<file path="src/rtl/sdram_arbiter_if.sv">
//==============================================================================
// sdram_arbiter_if: engine request/grant/done handshakes and SDRAM pin bundle.
// Revision: 1.0
//==============================================================================
`default_nettype none

interface sdram_arbiter_if;
  logic        INIT_DONE;
  logic [3:0]  INIT_COMMAND;
  logic [11:0] INIT_A_ADDR;
  logic [1:0]  INIT_BANK_ADDR;

  logic        ARF_req;
  logic        ARF_access;
  logic [3:0]  COMMAND_REF;
  logic [11:0] ARF_A_ADDR;
  logic [1:0]  ARF_BANK_ADDR;
  logic        REF_DONE;

  logic        WR_req;
  logic        WR_access;
  logic [3:0]  WR_COMMAND;
  logic [11:0] WR_A_ADDR;
  logic [1:0]  WR_BANK_ADDR;
  logic        WR_DONE;

  logic        RD_req;
  logic        RD_access;
  logic [3:0]  RD_COMMAND;
  logic [11:0] RD_A_ADDR;
  logic [1:0]  RD_BANK_ADDR;
  logic        RD_DONE;

  logic [3:0]  SDRAM_CMD;
  logic [11:0] SDRAM_A;
  logic [1:0]  SDRAM_BA;
  logic        ARB_ERR;

  modport slave (
    input  INIT_DONE, INIT_COMMAND, INIT_A_ADDR, INIT_BANK_ADDR,
    input  ARF_req, COMMAND_REF, ARF_A_ADDR, ARF_BANK_ADDR, REF_DONE,
    input  WR_req, WR_COMMAND, WR_A_ADDR, WR_BANK_ADDR, WR_DONE,
    input  RD_req, RD_COMMAND, RD_A_ADDR, RD_BANK_ADDR, RD_DONE,
    output ARF_access, WR_access, RD_access,
    output SDRAM_CMD, SDRAM_A, SDRAM_BA, ARB_ERR
  );

  modport master (
    output INIT_DONE, INIT_COMMAND, INIT_A_ADDR, INIT_BANK_ADDR,
    output ARF_req, COMMAND_REF, ARF_A_ADDR, ARF_BANK_ADDR, REF_DONE,
    output WR_req, WR_COMMAND, WR_A_ADDR, WR_BANK_ADDR, WR_DONE,
    output RD_req, RD_COMMAND, RD_A_ADDR, RD_BANK_ADDR, RD_DONE,
    input  ARF_access, WR_access, RD_access,
    input  SDRAM_CMD, SDRAM_A, SDRAM_BA, ARB_ERR
  );
endinterface

`default_nettype wire

</file>
<file path="src/rtl/sdram_arbiter.sv">
//==============================================================================
// sdram_arbiter: fixed-priority (ARF > WR > RD) SDRAM engine arbiter and pin mux.
// Revision: 1.0
//==============================================================================
`default_nettype none

module sdram_arbiter #(
  parameter logic [9:0] TIMEOUT_CYC = 10'd1023,
  parameter logic [3:0] CMD_NOP     = 4'b0111
) (
  input  wire logic        Sys_clk,
  input  wire logic        Rst_n,
  sdram_arbiter_if.slave   bus
);

  typedef enum logic [2:0] {
    ST_INIT  = 3'd0,
    ST_ARBIT = 3'd1,
    ST_AREF  = 3'd2,
    ST_WRITE = 3'd3,
    ST_READ  = 3'd4
  } state_t;

  state_t      r_state;
  state_t      w_state_nxt;
  logic [9:0]  r_tmo_cnt;
  logic [9:0]  w_tmo_cnt_nxt;
  logic        r_arf_acc, r_wr_acc, r_rd_acc, r_err;
  logic        w_arf_acc_nxt, w_wr_acc_nxt, w_rd_acc_nxt, w_err_nxt;
  logic [3:0]  r_cmd, w_cmd_nxt;
  logic [11:0] r_a, w_a_nxt;
  logic [1:0]  r_ba, w_ba_nxt;
  logic        w_done;
  logic        w_granted;

  always_ff @(posedge Sys_clk) begin
    if (!Rst_n) begin
      r_state   <= ST_INIT;
      r_tmo_cnt <= 10'd0;
      r_arf_acc <= 1'b0;
      r_wr_acc  <= 1'b0;
      r_rd_acc  <= 1'b0;
      r_err     <= 1'b0;
      r_cmd     <= CMD_NOP;
      r_a       <= 12'd0;
      r_ba      <= 2'd0;
    end else begin
      r_state   <= w_state_nxt;
      r_tmo_cnt <= w_tmo_cnt_nxt;
      r_arf_acc <= w_arf_acc_nxt;
      r_wr_acc  <= w_wr_acc_nxt;
      r_rd_acc  <= w_rd_acc_nxt;
      r_err     <= w_err_nxt;
      r_cmd     <= w_cmd_nxt;
      r_a       <= w_a_nxt;
      r_ba      <= w_ba_nxt;
    end
  end

  // Only the granted master's done pulse counts.
  always_comb begin
    w_done    = 1'b0;
    w_granted = 1'b0;
    case (r_state)
      ST_AREF:  begin w_done = bus.REF_DONE; w_granted = 1'b1; end
      ST_WRITE: begin w_done = bus.WR_DONE;  w_granted = 1'b1; end
      ST_READ:  begin w_done = bus.RD_DONE;  w_granted = 1'b1; end
      default:  begin w_done = 1'b0;         w_granted = 1'b0; end
    endcase
  end

  always_comb begin
    w_state_nxt   = r_state;
    w_tmo_cnt_nxt = 10'd0;
    w_arf_acc_nxt = 1'b0;
    w_wr_acc_nxt  = 1'b0;
    w_rd_acc_nxt  = 1'b0;
    w_err_nxt     = 1'b0;
    case (r_state)
      ST_INIT: begin
        if (bus.INIT_DONE) w_state_nxt = ST_ARBIT;
      end
      ST_ARBIT: begin
        if (bus.ARF_req) begin
          w_state_nxt   = ST_AREF;
          w_arf_acc_nxt = 1'b1;
        end else if (bus.WR_req) begin
          w_state_nxt  = ST_WRITE;
          w_wr_acc_nxt = 1'b1;
        end else if (bus.RD_req) begin
          w_state_nxt  = ST_READ;
          w_rd_acc_nxt = 1'b1;
        end
      end
      default: begin
        // Done takes precedence over a timeout landing in the same cycle.
        if (w_done) begin
          w_state_nxt = ST_ARBIT;
        end else if (r_tmo_cnt == TIMEOUT_CYC) begin
          w_state_nxt = ST_ARBIT;
          w_err_nxt   = 1'b1;
        end else begin
          w_tmo_cnt_nxt = r_tmo_cnt + 10'd1;
        end
      end
    endcase
    if (!w_granted && w_state_nxt != r_state) w_tmo_cnt_nxt = 10'd0;
  end

  always_comb begin
    w_cmd_nxt = CMD_NOP;
    w_a_nxt   = 12'd0;
    w_ba_nxt  = 2'd0;
    case (r_state)
      ST_INIT: begin
        w_cmd_nxt = bus.INIT_COMMAND;
        w_a_nxt   = bus.INIT_A_ADDR;
        w_ba_nxt  = bus.INIT_BANK_ADDR;
      end
      ST_AREF: begin
        w_cmd_nxt = bus.COMMAND_REF;
        w_a_nxt   = bus.ARF_A_ADDR;
        w_ba_nxt  = bus.ARF_BANK_ADDR;
      end
      ST_WRITE: begin
        w_cmd_nxt = bus.WR_COMMAND;
        w_a_nxt   = bus.WR_A_ADDR;
        w_ba_nxt  = bus.WR_BANK_ADDR;
      end
      ST_READ: begin
        w_cmd_nxt = bus.RD_COMMAND;
        w_a_nxt   = bus.RD_A_ADDR;
        w_ba_nxt  = bus.RD_BANK_ADDR;
      end
      default: begin
        w_cmd_nxt = CMD_NOP;
        w_a_nxt   = 12'd0;
        w_ba_nxt  = 2'd0;
      end
    endcase
  end

  assign bus.ARF_access = r_arf_acc;
  assign bus.WR_access  = r_wr_acc;
  assign bus.RD_access  = r_rd_acc;
  assign bus.ARB_ERR    = r_err;
  assign bus.SDRAM_CMD  = r_cmd;
  assign bus.SDRAM_A    = r_a;
  assign bus.SDRAM_BA   = r_ba;

endmodule

`default_nettype wire

</file>
<file path="src/flat_wrapper.sv">
// flat-port wrapper written by rule: the top's interface ports become plain ports
module sdram_arbiter_flat 
#(
  parameter logic [9:0] TIMEOUT_CYC = 10'd1023,
  parameter logic [3:0] CMD_NOP     = 4'b0111
)
  (Sys_clk, Rst_n, bus_INIT_DONE, bus_INIT_COMMAND, bus_INIT_A_ADDR, bus_INIT_BANK_ADDR, bus_ARF_req, bus_COMMAND_REF, bus_ARF_A_ADDR, bus_ARF_BANK_ADDR, bus_REF_DONE, bus_WR_req, bus_WR_COMMAND, bus_WR_A_ADDR, bus_WR_BANK_ADDR, bus_WR_DONE, bus_RD_req, bus_RD_COMMAND, bus_RD_A_ADDR, bus_RD_BANK_ADDR, bus_RD_DONE, bus_ARF_access, bus_WR_access, bus_RD_access, bus_SDRAM_CMD, bus_SDRAM_A, bus_SDRAM_BA, bus_ARB_ERR);
  sdram_arbiter_if bus_i ();
  input  wire logic Sys_clk;
  input  wire logic Rst_n;
  input wire logic [$bits(bus_i.INIT_DONE)-1:0] bus_INIT_DONE;
  input wire logic [$bits(bus_i.INIT_COMMAND)-1:0] bus_INIT_COMMAND;
  input wire logic [$bits(bus_i.INIT_A_ADDR)-1:0] bus_INIT_A_ADDR;
  input wire logic [$bits(bus_i.INIT_BANK_ADDR)-1:0] bus_INIT_BANK_ADDR;
  input wire logic [$bits(bus_i.ARF_req)-1:0] bus_ARF_req;
  input wire logic [$bits(bus_i.COMMAND_REF)-1:0] bus_COMMAND_REF;
  input wire logic [$bits(bus_i.ARF_A_ADDR)-1:0] bus_ARF_A_ADDR;
  input wire logic [$bits(bus_i.ARF_BANK_ADDR)-1:0] bus_ARF_BANK_ADDR;
  input wire logic [$bits(bus_i.REF_DONE)-1:0] bus_REF_DONE;
  input wire logic [$bits(bus_i.WR_req)-1:0] bus_WR_req;
  input wire logic [$bits(bus_i.WR_COMMAND)-1:0] bus_WR_COMMAND;
  input wire logic [$bits(bus_i.WR_A_ADDR)-1:0] bus_WR_A_ADDR;
  input wire logic [$bits(bus_i.WR_BANK_ADDR)-1:0] bus_WR_BANK_ADDR;
  input wire logic [$bits(bus_i.WR_DONE)-1:0] bus_WR_DONE;
  input wire logic [$bits(bus_i.RD_req)-1:0] bus_RD_req;
  input wire logic [$bits(bus_i.RD_COMMAND)-1:0] bus_RD_COMMAND;
  input wire logic [$bits(bus_i.RD_A_ADDR)-1:0] bus_RD_A_ADDR;
  input wire logic [$bits(bus_i.RD_BANK_ADDR)-1:0] bus_RD_BANK_ADDR;
  input wire logic [$bits(bus_i.RD_DONE)-1:0] bus_RD_DONE;
  output wire logic [$bits(bus_i.ARF_access)-1:0] bus_ARF_access;
  output wire logic [$bits(bus_i.WR_access)-1:0] bus_WR_access;
  output wire logic [$bits(bus_i.RD_access)-1:0] bus_RD_access;
  output wire logic [$bits(bus_i.SDRAM_CMD)-1:0] bus_SDRAM_CMD;
  output wire logic [$bits(bus_i.SDRAM_A)-1:0] bus_SDRAM_A;
  output wire logic [$bits(bus_i.SDRAM_BA)-1:0] bus_SDRAM_BA;
  output wire logic [$bits(bus_i.ARB_ERR)-1:0] bus_ARB_ERR;
  assign bus_i.INIT_DONE = bus_INIT_DONE;
  assign bus_i.INIT_COMMAND = bus_INIT_COMMAND;
  assign bus_i.INIT_A_ADDR = bus_INIT_A_ADDR;
  assign bus_i.INIT_BANK_ADDR = bus_INIT_BANK_ADDR;
  assign bus_i.ARF_req = bus_ARF_req;
  assign bus_i.COMMAND_REF = bus_COMMAND_REF;
  assign bus_i.ARF_A_ADDR = bus_ARF_A_ADDR;
  assign bus_i.ARF_BANK_ADDR = bus_ARF_BANK_ADDR;
  assign bus_i.REF_DONE = bus_REF_DONE;
  assign bus_i.WR_req = bus_WR_req;
  assign bus_i.WR_COMMAND = bus_WR_COMMAND;
  assign bus_i.WR_A_ADDR = bus_WR_A_ADDR;
  assign bus_i.WR_BANK_ADDR = bus_WR_BANK_ADDR;
  assign bus_i.WR_DONE = bus_WR_DONE;
  assign bus_i.RD_req = bus_RD_req;
  assign bus_i.RD_COMMAND = bus_RD_COMMAND;
  assign bus_i.RD_A_ADDR = bus_RD_A_ADDR;
  assign bus_i.RD_BANK_ADDR = bus_RD_BANK_ADDR;
  assign bus_i.RD_DONE = bus_RD_DONE;
  assign bus_ARF_access = bus_i.ARF_access;
  assign bus_WR_access = bus_i.WR_access;
  assign bus_RD_access = bus_i.RD_access;
  assign bus_SDRAM_CMD = bus_i.SDRAM_CMD;
  assign bus_SDRAM_A = bus_i.SDRAM_A;
  assign bus_SDRAM_BA = bus_i.SDRAM_BA;
  assign bus_ARB_ERR = bus_i.ARB_ERR;
  sdram_arbiter #(.TIMEOUT_CYC(TIMEOUT_CYC), .CMD_NOP(CMD_NOP)) u_core (.Sys_clk(Sys_clk), .Rst_n(Rst_n), .bus(bus_i));
endmodule
</file>
<file path="config.mk">
export PLATFORM = asap7
export DESIGN_NAME = sdram_arbiter_flat
export DESIGN_NICKNAME = d
export VERILOG_FILES = /design/src/rtl/sdram_arbiter_if.sv /design/src/rtl/sdram_arbiter.sv /design/src/flat_wrapper.sv
export SDC_FILE = /design/constraint.sdc
export NUM_CORES = 1
export LEC_CHECK = 0
export BUFFER_PORTS_ARGS = -buffer_cell BUFx2_ASAP7_75t_R
export CAP_MARGIN = 30
export CORE_MARGIN = 3
export CORE_UTILIZATION = 44
export CORNER = TC
export DETAILED_ROUTE_END_ITERATION = 16
export PLACE_DENSITY_LB_ADDON = 0.12
export SLEW_MARGIN = 20
export SYNTH_ARGS = -nofsm -noshare
export SYNTH_HDL_FRONTEND = slang
export SYNTH_SLANG_ARGS = --single-unit
</file>
<file path="constraint.sdc">
# times in ps, capacitances in fF
create_clock -name Sys_clk -period 430 [get_ports Sys_clk]
set_input_delay 64.5 -clock Sys_clk [delete_from_list [all_inputs] [get_ports Sys_clk]]
set_output_delay 64.5 -clock Sys_clk [all_outputs]
set_load 10 [all_outputs]
</file>
Yosys cells after proc, flatten, opt, wreduce, memory -nomap -nowiden
Index checks and enable logic that the tools add are counted.
Widths: inputs -> output; s select.
{ "word_totals": {"wordCells": 43, "regBits": 35, "output_inout_bits": 22, "input_bits": 81} }
{ "op_classes": {"mux": 16, "n_reduce_logical": 9, "addsub": 1, "n_eq_ne": 6, "n_bitwise": 2} }
{ "ops": {"columns": ["op", "count"], "rows": [
  ["$pmux 12 s4", 1],
  ["$mux 3", 6],
  ["$pmux 4 s4", 1],
  ["$add 10x1->10 const B", 1],
  ["$eq 10x10->1 const B", 1],
  ["$pmux 2 s4", 1],
  ["$reduce_or 4->1", 2],
  ["$eq 3x2->1 const B", 2],
  ["$pmux 3 s2", 1],
  ["$reduce_or 3->1", 2],
  ["$reduce_or 6->1", 1],
  ["$mux 1", 5],
  ["$eq 3x1->1 const B", 1],
  ["$eq 3x3->1 const B", 1],
  ["$logic_not 3->1", 1],
  ["$ne 3x3->1", 1],
  ["$pmux 1 s3", 1],
  ["$not 1->1", 2],
  ["$reduce_and 2->1", 1],
  ["$logic_and 1x1->1", 1],
  ["$logic_not 1->1", 1]
]} }

Longest topological paths before layout
Gate-level depths: netlist of the first run.
{ "logic_depth": {"depth_word": 7, "depth_mapped": 6, "depth_no_buf": 4} }

Least setup slack after synthesis of the first run
No wires, ideal clock.
{ "synth_path": {"path_kind": "register to register", "start": "register u_core.r_tmo_cnt[0]", "end": "register u_core.r_tmo_cnt[9]", "n_path_buf": 1, "required_time_ps": 409.9, "t_arrival_ps": 223.2, "setup_ps": 20.1, "stages_incl_launch_ff": 6, "synth_period_minus_slack_ps": 243.3, "path_slack_ps": 186.7, "cell_sequence": "DFFHQNx1 -> OR5x1 -> BUFx3 -> OR5x1 -> NAND2x1 -> AND3x2"} }
{ "synth_between": {"elab_chain_len": 7, "word_cells_on_any_way": 8, "classes_between": "1 x add/sub; 2 x eq/ne; 3 x mux; 2 x reduce/logical"} }
{ "synth_lines": {"columns": ["item", "line", "source"], "rows": [
  ["start, declared", "sdram_arbiter.sv:26", "logic [9:0] r_tmo_cnt;"],
  ["start signal, assigned", "sdram_arbiter.sv:49", "r_tmo_cnt <= w_tmo_cnt_nxt;"],
  ["$eq 10x10->1", "sdram_arbiter.sv:99", "end else if (r_tmo_cnt == TIMEOUT_CYC) begin"],
  ["$mux 3", "sdram_arbiter.sv:99", null],
  ["$mux 3", "sdram_arbiter.sv:97", "if (w_done) begin"],
  ["$pmux 3 s2", "sdram_arbiter.sv:79", "case (r_state)"],
  ["$ne 3x3->1", "sdram_arbiter.sv:107", "if (!w_granted && w_state_nxt != r_state) w_tmo_cnt_nxt = 10'd0;"],
  ["$logic_and 1x1->1", "sdram_arbiter.sv:107", null],
  ["$reduce_or 6->1 (no line)", null, null]
]} }
Several ways; a longest one is shown, not always the timed one.
A chain may end at the register's enable or synchronous reset.

Final worst setup path of the first run
{ "layout_path": {"start": "register u_core.r_state[0]", "end": "register u_core.r_tmo_cnt[9]"} }
{ "layout_between": {"elab_chain_len": 7, "word_cells_on_any_way": 19, "classes_between": "5 x eq/ne; 9 x mux; 5 x reduce/logical"} }
{ "layout_lines": {"columns": ["item", "line", "source"], "rows": [
  ["start, declared", "sdram_arbiter.sv:24", "state_t r_state;"],
  ["start signal, assigned", "sdram_arbiter.sv:48", "r_state <= w_state_nxt;"],
  ["$eq 3x3->1 (tied with other cells)", "sdram_arbiter.sv:64", "case (r_state)"],
  ["$pmux 1 s3 / $mux 3 (equally long branches)", "sdram_arbiter.sv:64, sdram_arbiter.sv:87", null],
  ["$mux 3, on equally long branches", "sdram_arbiter.sv:97, sdram_arbiter.sv:84", null],
  ["$pmux 3 s2", "sdram_arbiter.sv:79", null],
  ["$ne 3x3->1", "sdram_arbiter.sv:107", null],
  ["$logic_and 1x1->1", "sdram_arbiter.sv:107", null],
  ["$reduce_or 6->1 (no line) *", null, null]
]} }
Mark *: on every way between the ends. The rest lies on a longest branch, timed or not.

==> out/results.ini, run 1 <==
[setup_path]
element_type_at_the_critical_path_end = register
timing.critical_path.slowest_cell_delay_ps = 70
crit_fanout = 21
worstPathArrival_ps = 327
cp_cell_sequence = INVx1 > OR4x1 > AND5x1 > AND3x2
critPathRequiredTime_ps = 471
critical-path-slowest-cell = AND5x1_ASAP7_75t_R
critPathKind = reg -> reg
critPathLaunchType = register

[detailed_routing]
m4_wirelength_um = 190
via_total_after_detailed_routing = 2207
vias_per_cell = 6.55
dr.pass1.iters = 2
wirelength_m2_um = 188
wire_per_inst_um = 2.32
m3RoutedLength_um = 263
detail_route.wirelength_um = 782
ant_nets = 0
drt_iter0_markers = 123
drc = 0

[synthesis]
synth.lib_cells_used.distinct = 21
synth_top_cells_by_area = DFFHQNx1_ASAP7_75t_R, AO32x1_ASAP7_75t_R, OA21x2_ASAP7_75t_R
yosysTopAreaCellShare = 0.424
dominant_combinational_cell_family_by_area_after_synthesis = compound AO/OA/AOI/OAI gates
synth-xor-area-share = 0.0200
synth_compound_area_frac = 0.295
synth-simple-area-share = 0.160
syn_nets = 268
syn_inst = 187
adder_cell_area_share_of_the_yosys_netlist = 0
seq_area_frac_synth = 0.424
syn_avg_cell_area_sq_um = 0.129
yosysWarnings = 1
post_synth_instance_area_sq_um = 24.1
yosys_register_bits = 35
synth_largest_area_cell = DFFHQNx1_ASAP7_75t_R

[pwr]
power_frac_seq = 0.409
vdd_ir_drop_max_uv = 2110
p_int_uw = 181
sw_ratio = 0.369
p_per_area_nw_per_um2 = 8740
p_switching_uw = 106
combinationalPowerShare = 0.384
share_clk_of_total_power = 0.207
p_leak_uw = 0.0281

[place]
port_buffers = 102
numPlacedInstances = 329
pre_cts_slack_ps = 148
place.gp.congestion = 0.534
place_hpwl_um = 657

[timing]
setup_total_negative_slack_ps = 0
timing.final.crit_share = 0.664
tightestPinTransition_ps = 132
fin_crit_ps = 286
clock-skew-final_ps = 5.53
final.setup.worst_slack_ps = 144
grt_setup_unrepaired = no
worst_slew_margin_rel = 0.587
max_freq_mhz = 3500
report.final.hold_viol_count = 0
maxSlewViolCount = 0
setup_viol_count_final = 0

[clocking]
cts_buffer_depth = 2
clock_tree_from_tritoncts = built
cts-resized-gates = 0
postCtsHoldBufs = 0
cts.root.buffer_cell = BUFx2_ASAP7_75t_R
clk_pin_slew_ps = 35
insertion_delay_ps = 52
post_cts_repair_timing_setup_buffer_count = 0
cts.sinks = 35
htree_num_levels = 2
numCtsBuffers = 5

[layout]
layout.nets = 365
mostFrequentLayoutCells = BUFx2_ASAP7_75t_R, DFFHQNx1_ASAP7_75t_R, INVx1_ASAP7_75t_R, AO32x1_ASAP7_75t_R, OA21x2_ASAP7_75t_R
layout.cells.non_filler = 337
insertedDiodeCount = 0
ratio_of_cells_with_drive_above_1_in_the_final_layout = 0.498
n_fill_cell = 334
p_r_area_growth_vs_syn_pct = 36.5
total_area_of_multi_input_combinational_cells_sq_um = 11.4
layout.area.seq_sq_um = 10.2
final_common_cell = BUFx2_ASAP7_75t_R

[global_routing]
grt.overflow.total = 0
number_of_global_route_vias_before_repair = 2150
grt_first_pass_wirelength_um = 1120
grt_max_degree = 35
gr-usage-all-layers = 0.0514

[floorplan]
placeableCoreArea_sq_um = 51.6
fp.dieH_um = 13.4
die_area_sq_um = 180
num_rows = 26
start_util = 0.467
fp.dieW_um = 13.4
top_level_ports = 103

[run]
drv.max_cap_violation_count = 0

[min_path]
holdCritPathClass = in -> reg

[status]
status = complete, no violations

-- path summary, 6_finish.rpt --
check	startpoint	endpoint	slack, ps	depth (start not counted)
hold / removal	bus_WR_req	u_core.bus.WR_access	30	2
hold reg to reg	u_core.r_tmo_cnt[9]	u_core.r_tmo_cnt[9]	66	2
setup reg to reg	u_core.r_state[0]	u_core.r_tmo_cnt[9]	144	4
setup / recovery	u_core.r_state[0]	u_core.r_tmo_cnt[9]	144	4
-- per-stage QoR --
stage          utilization  power, uW  cell area, sq um  hold WS [ps]
4_1_cts              0.638        288              32.9          27.9
5_1_grt              0.638        295              32.9          25.6
2_1_floorplan            -        207              24.1          64.1
3_3_place_gp         0.623        233              32.1          66.6
6_report             0.638        287              32.9          29.8
3_5_place_dp         0.623        233              32.1          66.9
-- power by group through the flow --
stage          logic (uW)  clock network (uW)  registers (uW)
5_1_grt               115                62.8             118
2_1_floorplan        85.4                   0             122
4_1_cts               111                59.7             118
6_report              110                59.5             117
3_5_place_dp          111                   0             122
3_3_place_gp          111                   0             122
-- area by class of cell --
cell class / count / share of cell area
Clock inverter: 1 / 0.00222
Inverter: 33 / 0.0439
Tap cell: 52 / 0.0461
Clock buffer: 7 / 0.0208
Multi-Input combinational cell: 106 / 0.348
Timing Repair Buffer: 103 / 0.229
Sequential cell: 35 / 0.310
-- registers in the layout (all words and copies together) (netlist names) --
| name | flops |
|---|---|
| u_core.bus.RD_access | 1 |
| u_core.bus.SDRAM_CMD | 4 |
| u_core.bus.ARB_ERR | 1 |
| u_core.r_tmo_cnt | 10 |
| u_core.bus.SDRAM_A | 12 |
| u_core.r_state | 3 |
| u_core.bus.SDRAM_BA | 2 |
| u_core.bus.WR_access | 1 |
| u_core.bus.ARF_access | 1 |
-- worst max-delay path, delay by kind of cell, from the launching register on --
kind | cells | cell delay (ps)
simple gates | 3 | 148
flops | 1 | 59
buf+inv | 1 | 65
-- layer usage --
metal	part of all wire	GRT usage	vias up
M7	0	0	-
M6	0	0	0
M5	0.18	0.0549	0
M4	0.24	0.0713	84
M3	0.34	0.0701	180
M2	0.24	0.0693	1057
M1	-	-	886
-- cells in the mapped netlist --
cell type and number:
OAI21x1_ASAP7_75t_R 4, AND2x2_ASAP7_75t_R 9, OA21x2_ASAP7_75t_R 17, AND3x2_ASAP7_75t_R 1
XOR2x2_ASAP7_75t_R 3, AO32x1_ASAP7_75t_R 32, AND4x1_ASAP7_75t_R 2, OR4x1_ASAP7_75t_R 5
BUFx2_ASAP7_75t_R 9, AOI211x1_ASAP7_75t_R 2, BUFx3_ASAP7_75t_R 4, OR5x1_ASAP7_75t_R 2
AND3x1_ASAP7_75t_R 9, AO21x1_ASAP7_75t_R 2, OR3x1_ASAP7_75t_R 6, AO22x1_ASAP7_75t_R 4
NAND2x1_ASAP7_75t_R 4, INVx1_ASAP7_75t_R 33, AND5x1_ASAP7_75t_R 3, OA211x2_ASAP7_75t_R 1
DFFHQNx1_ASAP7_75t_R 35
-- cell families after synthesis --
| kind of cell | count (synthesis) |
|---|---|
| flops | 35 |
| xor+xnor | 3 |
| compound gates | 62 |
| buf+inv | 46 |
| simple gates | 41 |
(Power assumes the default switching activity.)
==> run 2: changes to the inputs <==
--- a/config.mk
+++ b/config.mk
@@ -5,6 +5,7 @@
 export SDC_FILE = /design/constraint.sdc
 export NUM_CORES = 1
 export LEC_CHECK = 0
+export ABC_AREA = 1
 export BUFFER_PORTS_ARGS = -buffer_cell BUFx2_ASAP7_75t_R
 export CAP_MARGIN = 30
 export CORE_MARGIN = 3
==> constraint.sdc (replaced) <==
# times in ps, capacitances in fF
create_clock -name Sys_clk -period 286 [get_ports Sys_clk]
set_input_delay 42.9 -clock Sys_clk [delete_from_list [all_inputs] [get_ports Sys_clk]]
set_output_delay 42.9 -clock Sys_clk [all_outputs]
set_load 10 [all_outputs]
==> run 2 against run 1 <==
- clock power rose to 2.6 times the previous value
- synthesized area up 33%
- maximum frequency up 15%
- largest cell class unchanged
- highest routed layer unchanged
==> out/results.ini, run 2 <==
[status]
status = complete, no violations

[clocking]
post_cts_repair_timing_setup_buffer_count = 0  ; unchanged
cts.sinks = 35  ; unchanged
cts.root.buffer_cell = BUFx2_ASAP7_75t_R
htree_num_levels = 2  ; unchanged
insertion_delay_ps = 53  ; about the same
numCtsBuffers = 5  ; unchanged
clock_tree_from_tritoncts = built
clk_pin_slew_ps = 37  ; +2 ps
cts_buffer_depth = 2  ; unchanged

[global_routing]
grt_first_pass_wirelength_um = 1240  ; +10%
gr-usage-all-layers = 0.0482  ; -0.00324
grt_max_degree = 18  ; -49%
grt.overflow.total = 0  ; unchanged
number_of_global_route_vias_before_repair = 2416  ; +12%

[place]
place.gp.congestion = 0.535  ; +0.24%
place_hpwl_um = 731  ; +11%
port_buffers = 102  ; unchanged

[synthesis]
syn_inst = 249  ; +33%
yosysWarnings = 1  ; unchanged
synth.lib_cells_used.distinct = 31  ; +48%
syn_nets = 330  ; +23%
yosys_register_bits = 35  ; unchanged
post_synth_most_frequent_cells = INVx1_ASAP7_75t_R, DFFHQNx1_ASAP7_75t_R, NAND2x1_ASAP7_75t_R, AOI21x1_ASAP7_75t_R, AOI22x1_ASAP7_75t_R
synth.most_common_cell = INVx1_ASAP7_75t_R
synthFlopType = DFFHQNx1_ASAP7_75t_R
synth_async_sr_flop_share = 0  ; unchanged
syn_avg_cell_area_sq_um = 0.128  ; -0.44%
synth_top_cells_by_area = DFFHQNx1_ASAP7_75t_R, INVx1_ASAP7_75t_R, NAND2x1_ASAP7_75t_R
yosysTopAreaCellShare = 0.320  ; -0.104
post_synth_instance_area_sq_um = 31.9  ; +33%
synth_largest_area_cell = DFFHQNx1_ASAP7_75t_R
seq_area_frac_synth = 0.320  ; -0.104

[timing]
setup_viol_count_final = 0  ; unchanged
report.final.hold_viol_count = 0  ; unchanged
fin_hold_ws_ps = 4.05  ; -25.7 ps
grt_setup_unrepaired = no
worst_slew_margin_rel = 0.710  ; +0.123
maxSlewViolCount = 0  ; unchanged
setup_total_negative_slack_ps = 0  ; unchanged
max_freq_mhz = 4020  ; +15%
tightestPinTransition_ps = 92.6  ; -39.4 ps
clock-skew-final_ps = 4.67  ; -0.861 ps
timing.final.crit_share = 0.869  ; +0.205
fin_crit_ps = 249  ; -37.0 ps

[setup_path]
critPathKind = reg -> reg
reg2regPathDepth = 7  ; +3
cp_cell_sequence = NOR2x2 > NAND2x2 > NOR2x2 > NAND2x1 > INVx1 > BUFx6f > NOR3x1
end_point_of_the_critical_path = u_core.r_tmo_cnt[6]
critical-path-top-cell-by-count = NOR2x2_ASAP7_75t_R
critPathLaunchType = register
critical-path-slowest-cell = DFFHQNx1_ASAP7_75t_R
regToRegStartpoint = u_core.r_tmo_cnt[0]
reg2reg_slack_ps = 37  ; -107 ps
timing.critical_path.from = u_core.r_tmo_cnt[0]
timing.critical_path.slowest_cell_delay_ps = 76  ; +6 ps
r2r-end = u_core.r_tmo_cnt[6]
crit_fanout = 11  ; -48%
worstPathArrival_ps = 287  ; -39 ps
critPathRequiredTime_ps = 324  ; -146 ps
element_type_at_the_critical_path_end = register

[detailed_routing]
drc = 0  ; unchanged
via_total_after_detailed_routing = 2320  ; +5.1%
drt_iter0_markers = 50  ; -59%
detail_route.wirelength_um = 828  ; +5.9%
dr.pass1.iters = 4  ; +2
vias_per_cell = 5.50  ; -16%
wire_per_inst_um = 1.96  ; -15%
ant_nets = 0  ; unchanged

[layout]
ratio_of_cells_with_drive_above_1_in_the_final_layout = 0.456  ; -0.0424
n_fill_cell = 399  ; +19%
mostFrequentLayoutCells = BUFx2_ASAP7_75t_R, INVx1_ASAP7_75t_R, DFFHQNx1_ASAP7_75t_R, NAND2x1_ASAP7_75t_R, AOI21x1_ASAP7_75t_R
final_core_util = 0.621  ; -0.0169
largest_reg_flops = 12  ; unchanged
layout.nets = 442  ; +21%
insertedDiodeCount = 0  ; unchanged
p_r_area_growth_vs_syn_pct = 33.5
final_common_cell = BUFx2_ASAP7_75t_R

[floorplan]
top_level_ports = 103  ; unchanged
start_util = 0.465  ; -0.00223
die_area_sq_um = 211  ; +17%
placeableCoreArea_sq_um = 68.7  ; +33%
num_rows = 30  ; +15%
fp.dieW_um = 14.5  ; +8.4%
fp.dieH_um = 14.5  ; +8.4%

[run]
drv.max_cap_violation_count = 0  ; unchanged

[pwr]
p_per_area_nw_per_um2 = 11900  ; +36%
p_leak_uw = 0.0366  ; +30%
vdd_ir_drop_max_uv = 3190  ; +51%

[min_path]
holdCritPathClass = in -> reg

==> run 2: cell types whose count changed in the layout (fill, tap and decap cells not counted), moves of 7 or more <==
| cell | previous run | this run |
|---|---|---|
| NAND2x1_ASAP7_75t_R | 4 | 28 |
| NOR2x2_ASAP7_75t_R | 0 | 7 |
| AND3x1_ASAP7_75t_R | 9 | 2 |
| INVx1_ASAP7_75t_R | 33 | 59 |
| AOI22x1_ASAP7_75t_R | 0 | 16 |
| AND2x2_ASAP7_75t_R | 9 | 1 |
| NOR2x1_ASAP7_75t_R | 0 | 9 |
| AO32x1_ASAP7_75t_R | 32 | 0 |
| NOR3x1_ASAP7_75t_R | 0 | 10 |
| AOI21x1_ASAP7_75t_R | 0 | 18 |
==> run 2: what timing repair did <==
item,CTS,global route
resized for setup,0,0
hold endpoints to repair,0,4
hold buffers,0,4
endpoints found under the setup margin,0,0
==> run 2: worst max-delay path: cells and delay by family (launching register included) <==
| family | cells | cell delay (ps) |
|---|---|---|
| and+or+nand+nor | 5 | 110 |
| DFF | 1 | 76 |
| buffers and inverters | 2 | 43 |
==> run 2: how the worst min path moves through the flow <==
stage / from / endpoint / slack [ps] / depth (start not counted)
6_report: bus_WR_A_ADDR[7] / u_core.bus.SDRAM_A[7] / 4 / 3
5_1_grt: bus_WR_A_ADDR[2] / u_core.bus.SDRAM_A[2] / 0.4 / 3
4_1_cts: bus_WR_COMMAND[0] / u_core.bus.SDRAM_CMD[0] / 1 / 3
3_5_place_dp: bus_WR_COMMAND[0] / u_core.bus.SDRAM_CMD[0] / 67 / 3
3_3_place_gp: bus_WR_COMMAND[0] / u_core.bus.SDRAM_CMD[0] / 67 / 3
2_1_floorplan: bus_WR_req / u_core.bus.WR_access / 45 / 1
==> run 2: report_power, final <==
| group | total, uW | switching, uW | internal (uW) |
|---|---|---|---|
| Clock | 155 | 53.2 | 101 |
| Sequential | 172 | 5.95 | 166 |
| Combinational | 181 | 116 | 65.0 |
| Total | 507 | 175 | 332 |
==> run 2: cell families after synthesis <==
logic type | Yosys count | synth area share
buffers and inverters | 70 | 0.122
and+or+nand+nor | 78 | 0.301
AOI/OAI and AO/OA | 59 | 0.222
xor gates and xnor gates | 7 | 0.0352
DFF | 35 | 0.320
==> run 2: layout make-up <==
class / count / area, sq um / share of cell area
well taps: 60 / 1.75 / 0.0410
inverters: 62 / 2.84 / 0.0667
clock buffers: 8 / 1.44 / 0.0339
flip-flops and latches: 35 / 10.2 / 0.239
multi-input cells: 144 / 17.8 / 0.418
repair buffers: 113 / 8.57 / 0.201
==> run 2: metal layers <==
layer | vias up | wire length, um | GRT usage
M7 | - | 0 | 0
M6 | 0 | 0 | 0
M5 | 0 | 146 | 0.0505
M4 | 74 | 179 | 0.0589
M3 | 141 | 284 | 0.0691
M2 | 1102 | 218 | 0.0689
M1 | 1003 | - | -
==> run 2: stage by stage <==
stage | instance area [sq um] | setup WS (ps) | cells | total power [uW]
6_report | 42.6 | 37.4 | 422 | 507
2_1_floorplan | 31.9 | 50.5 | 249 | 317
3_5_place_dp | 40.9 | 41.8 | 410 | 361
3_3_place_gp | 40.9 | 45.3 | 410 | 360
5_1_grt | 42.6 | 24.7 | 422 | 523
4_1_cts | 42.3 | 36.2 | 418 | 511
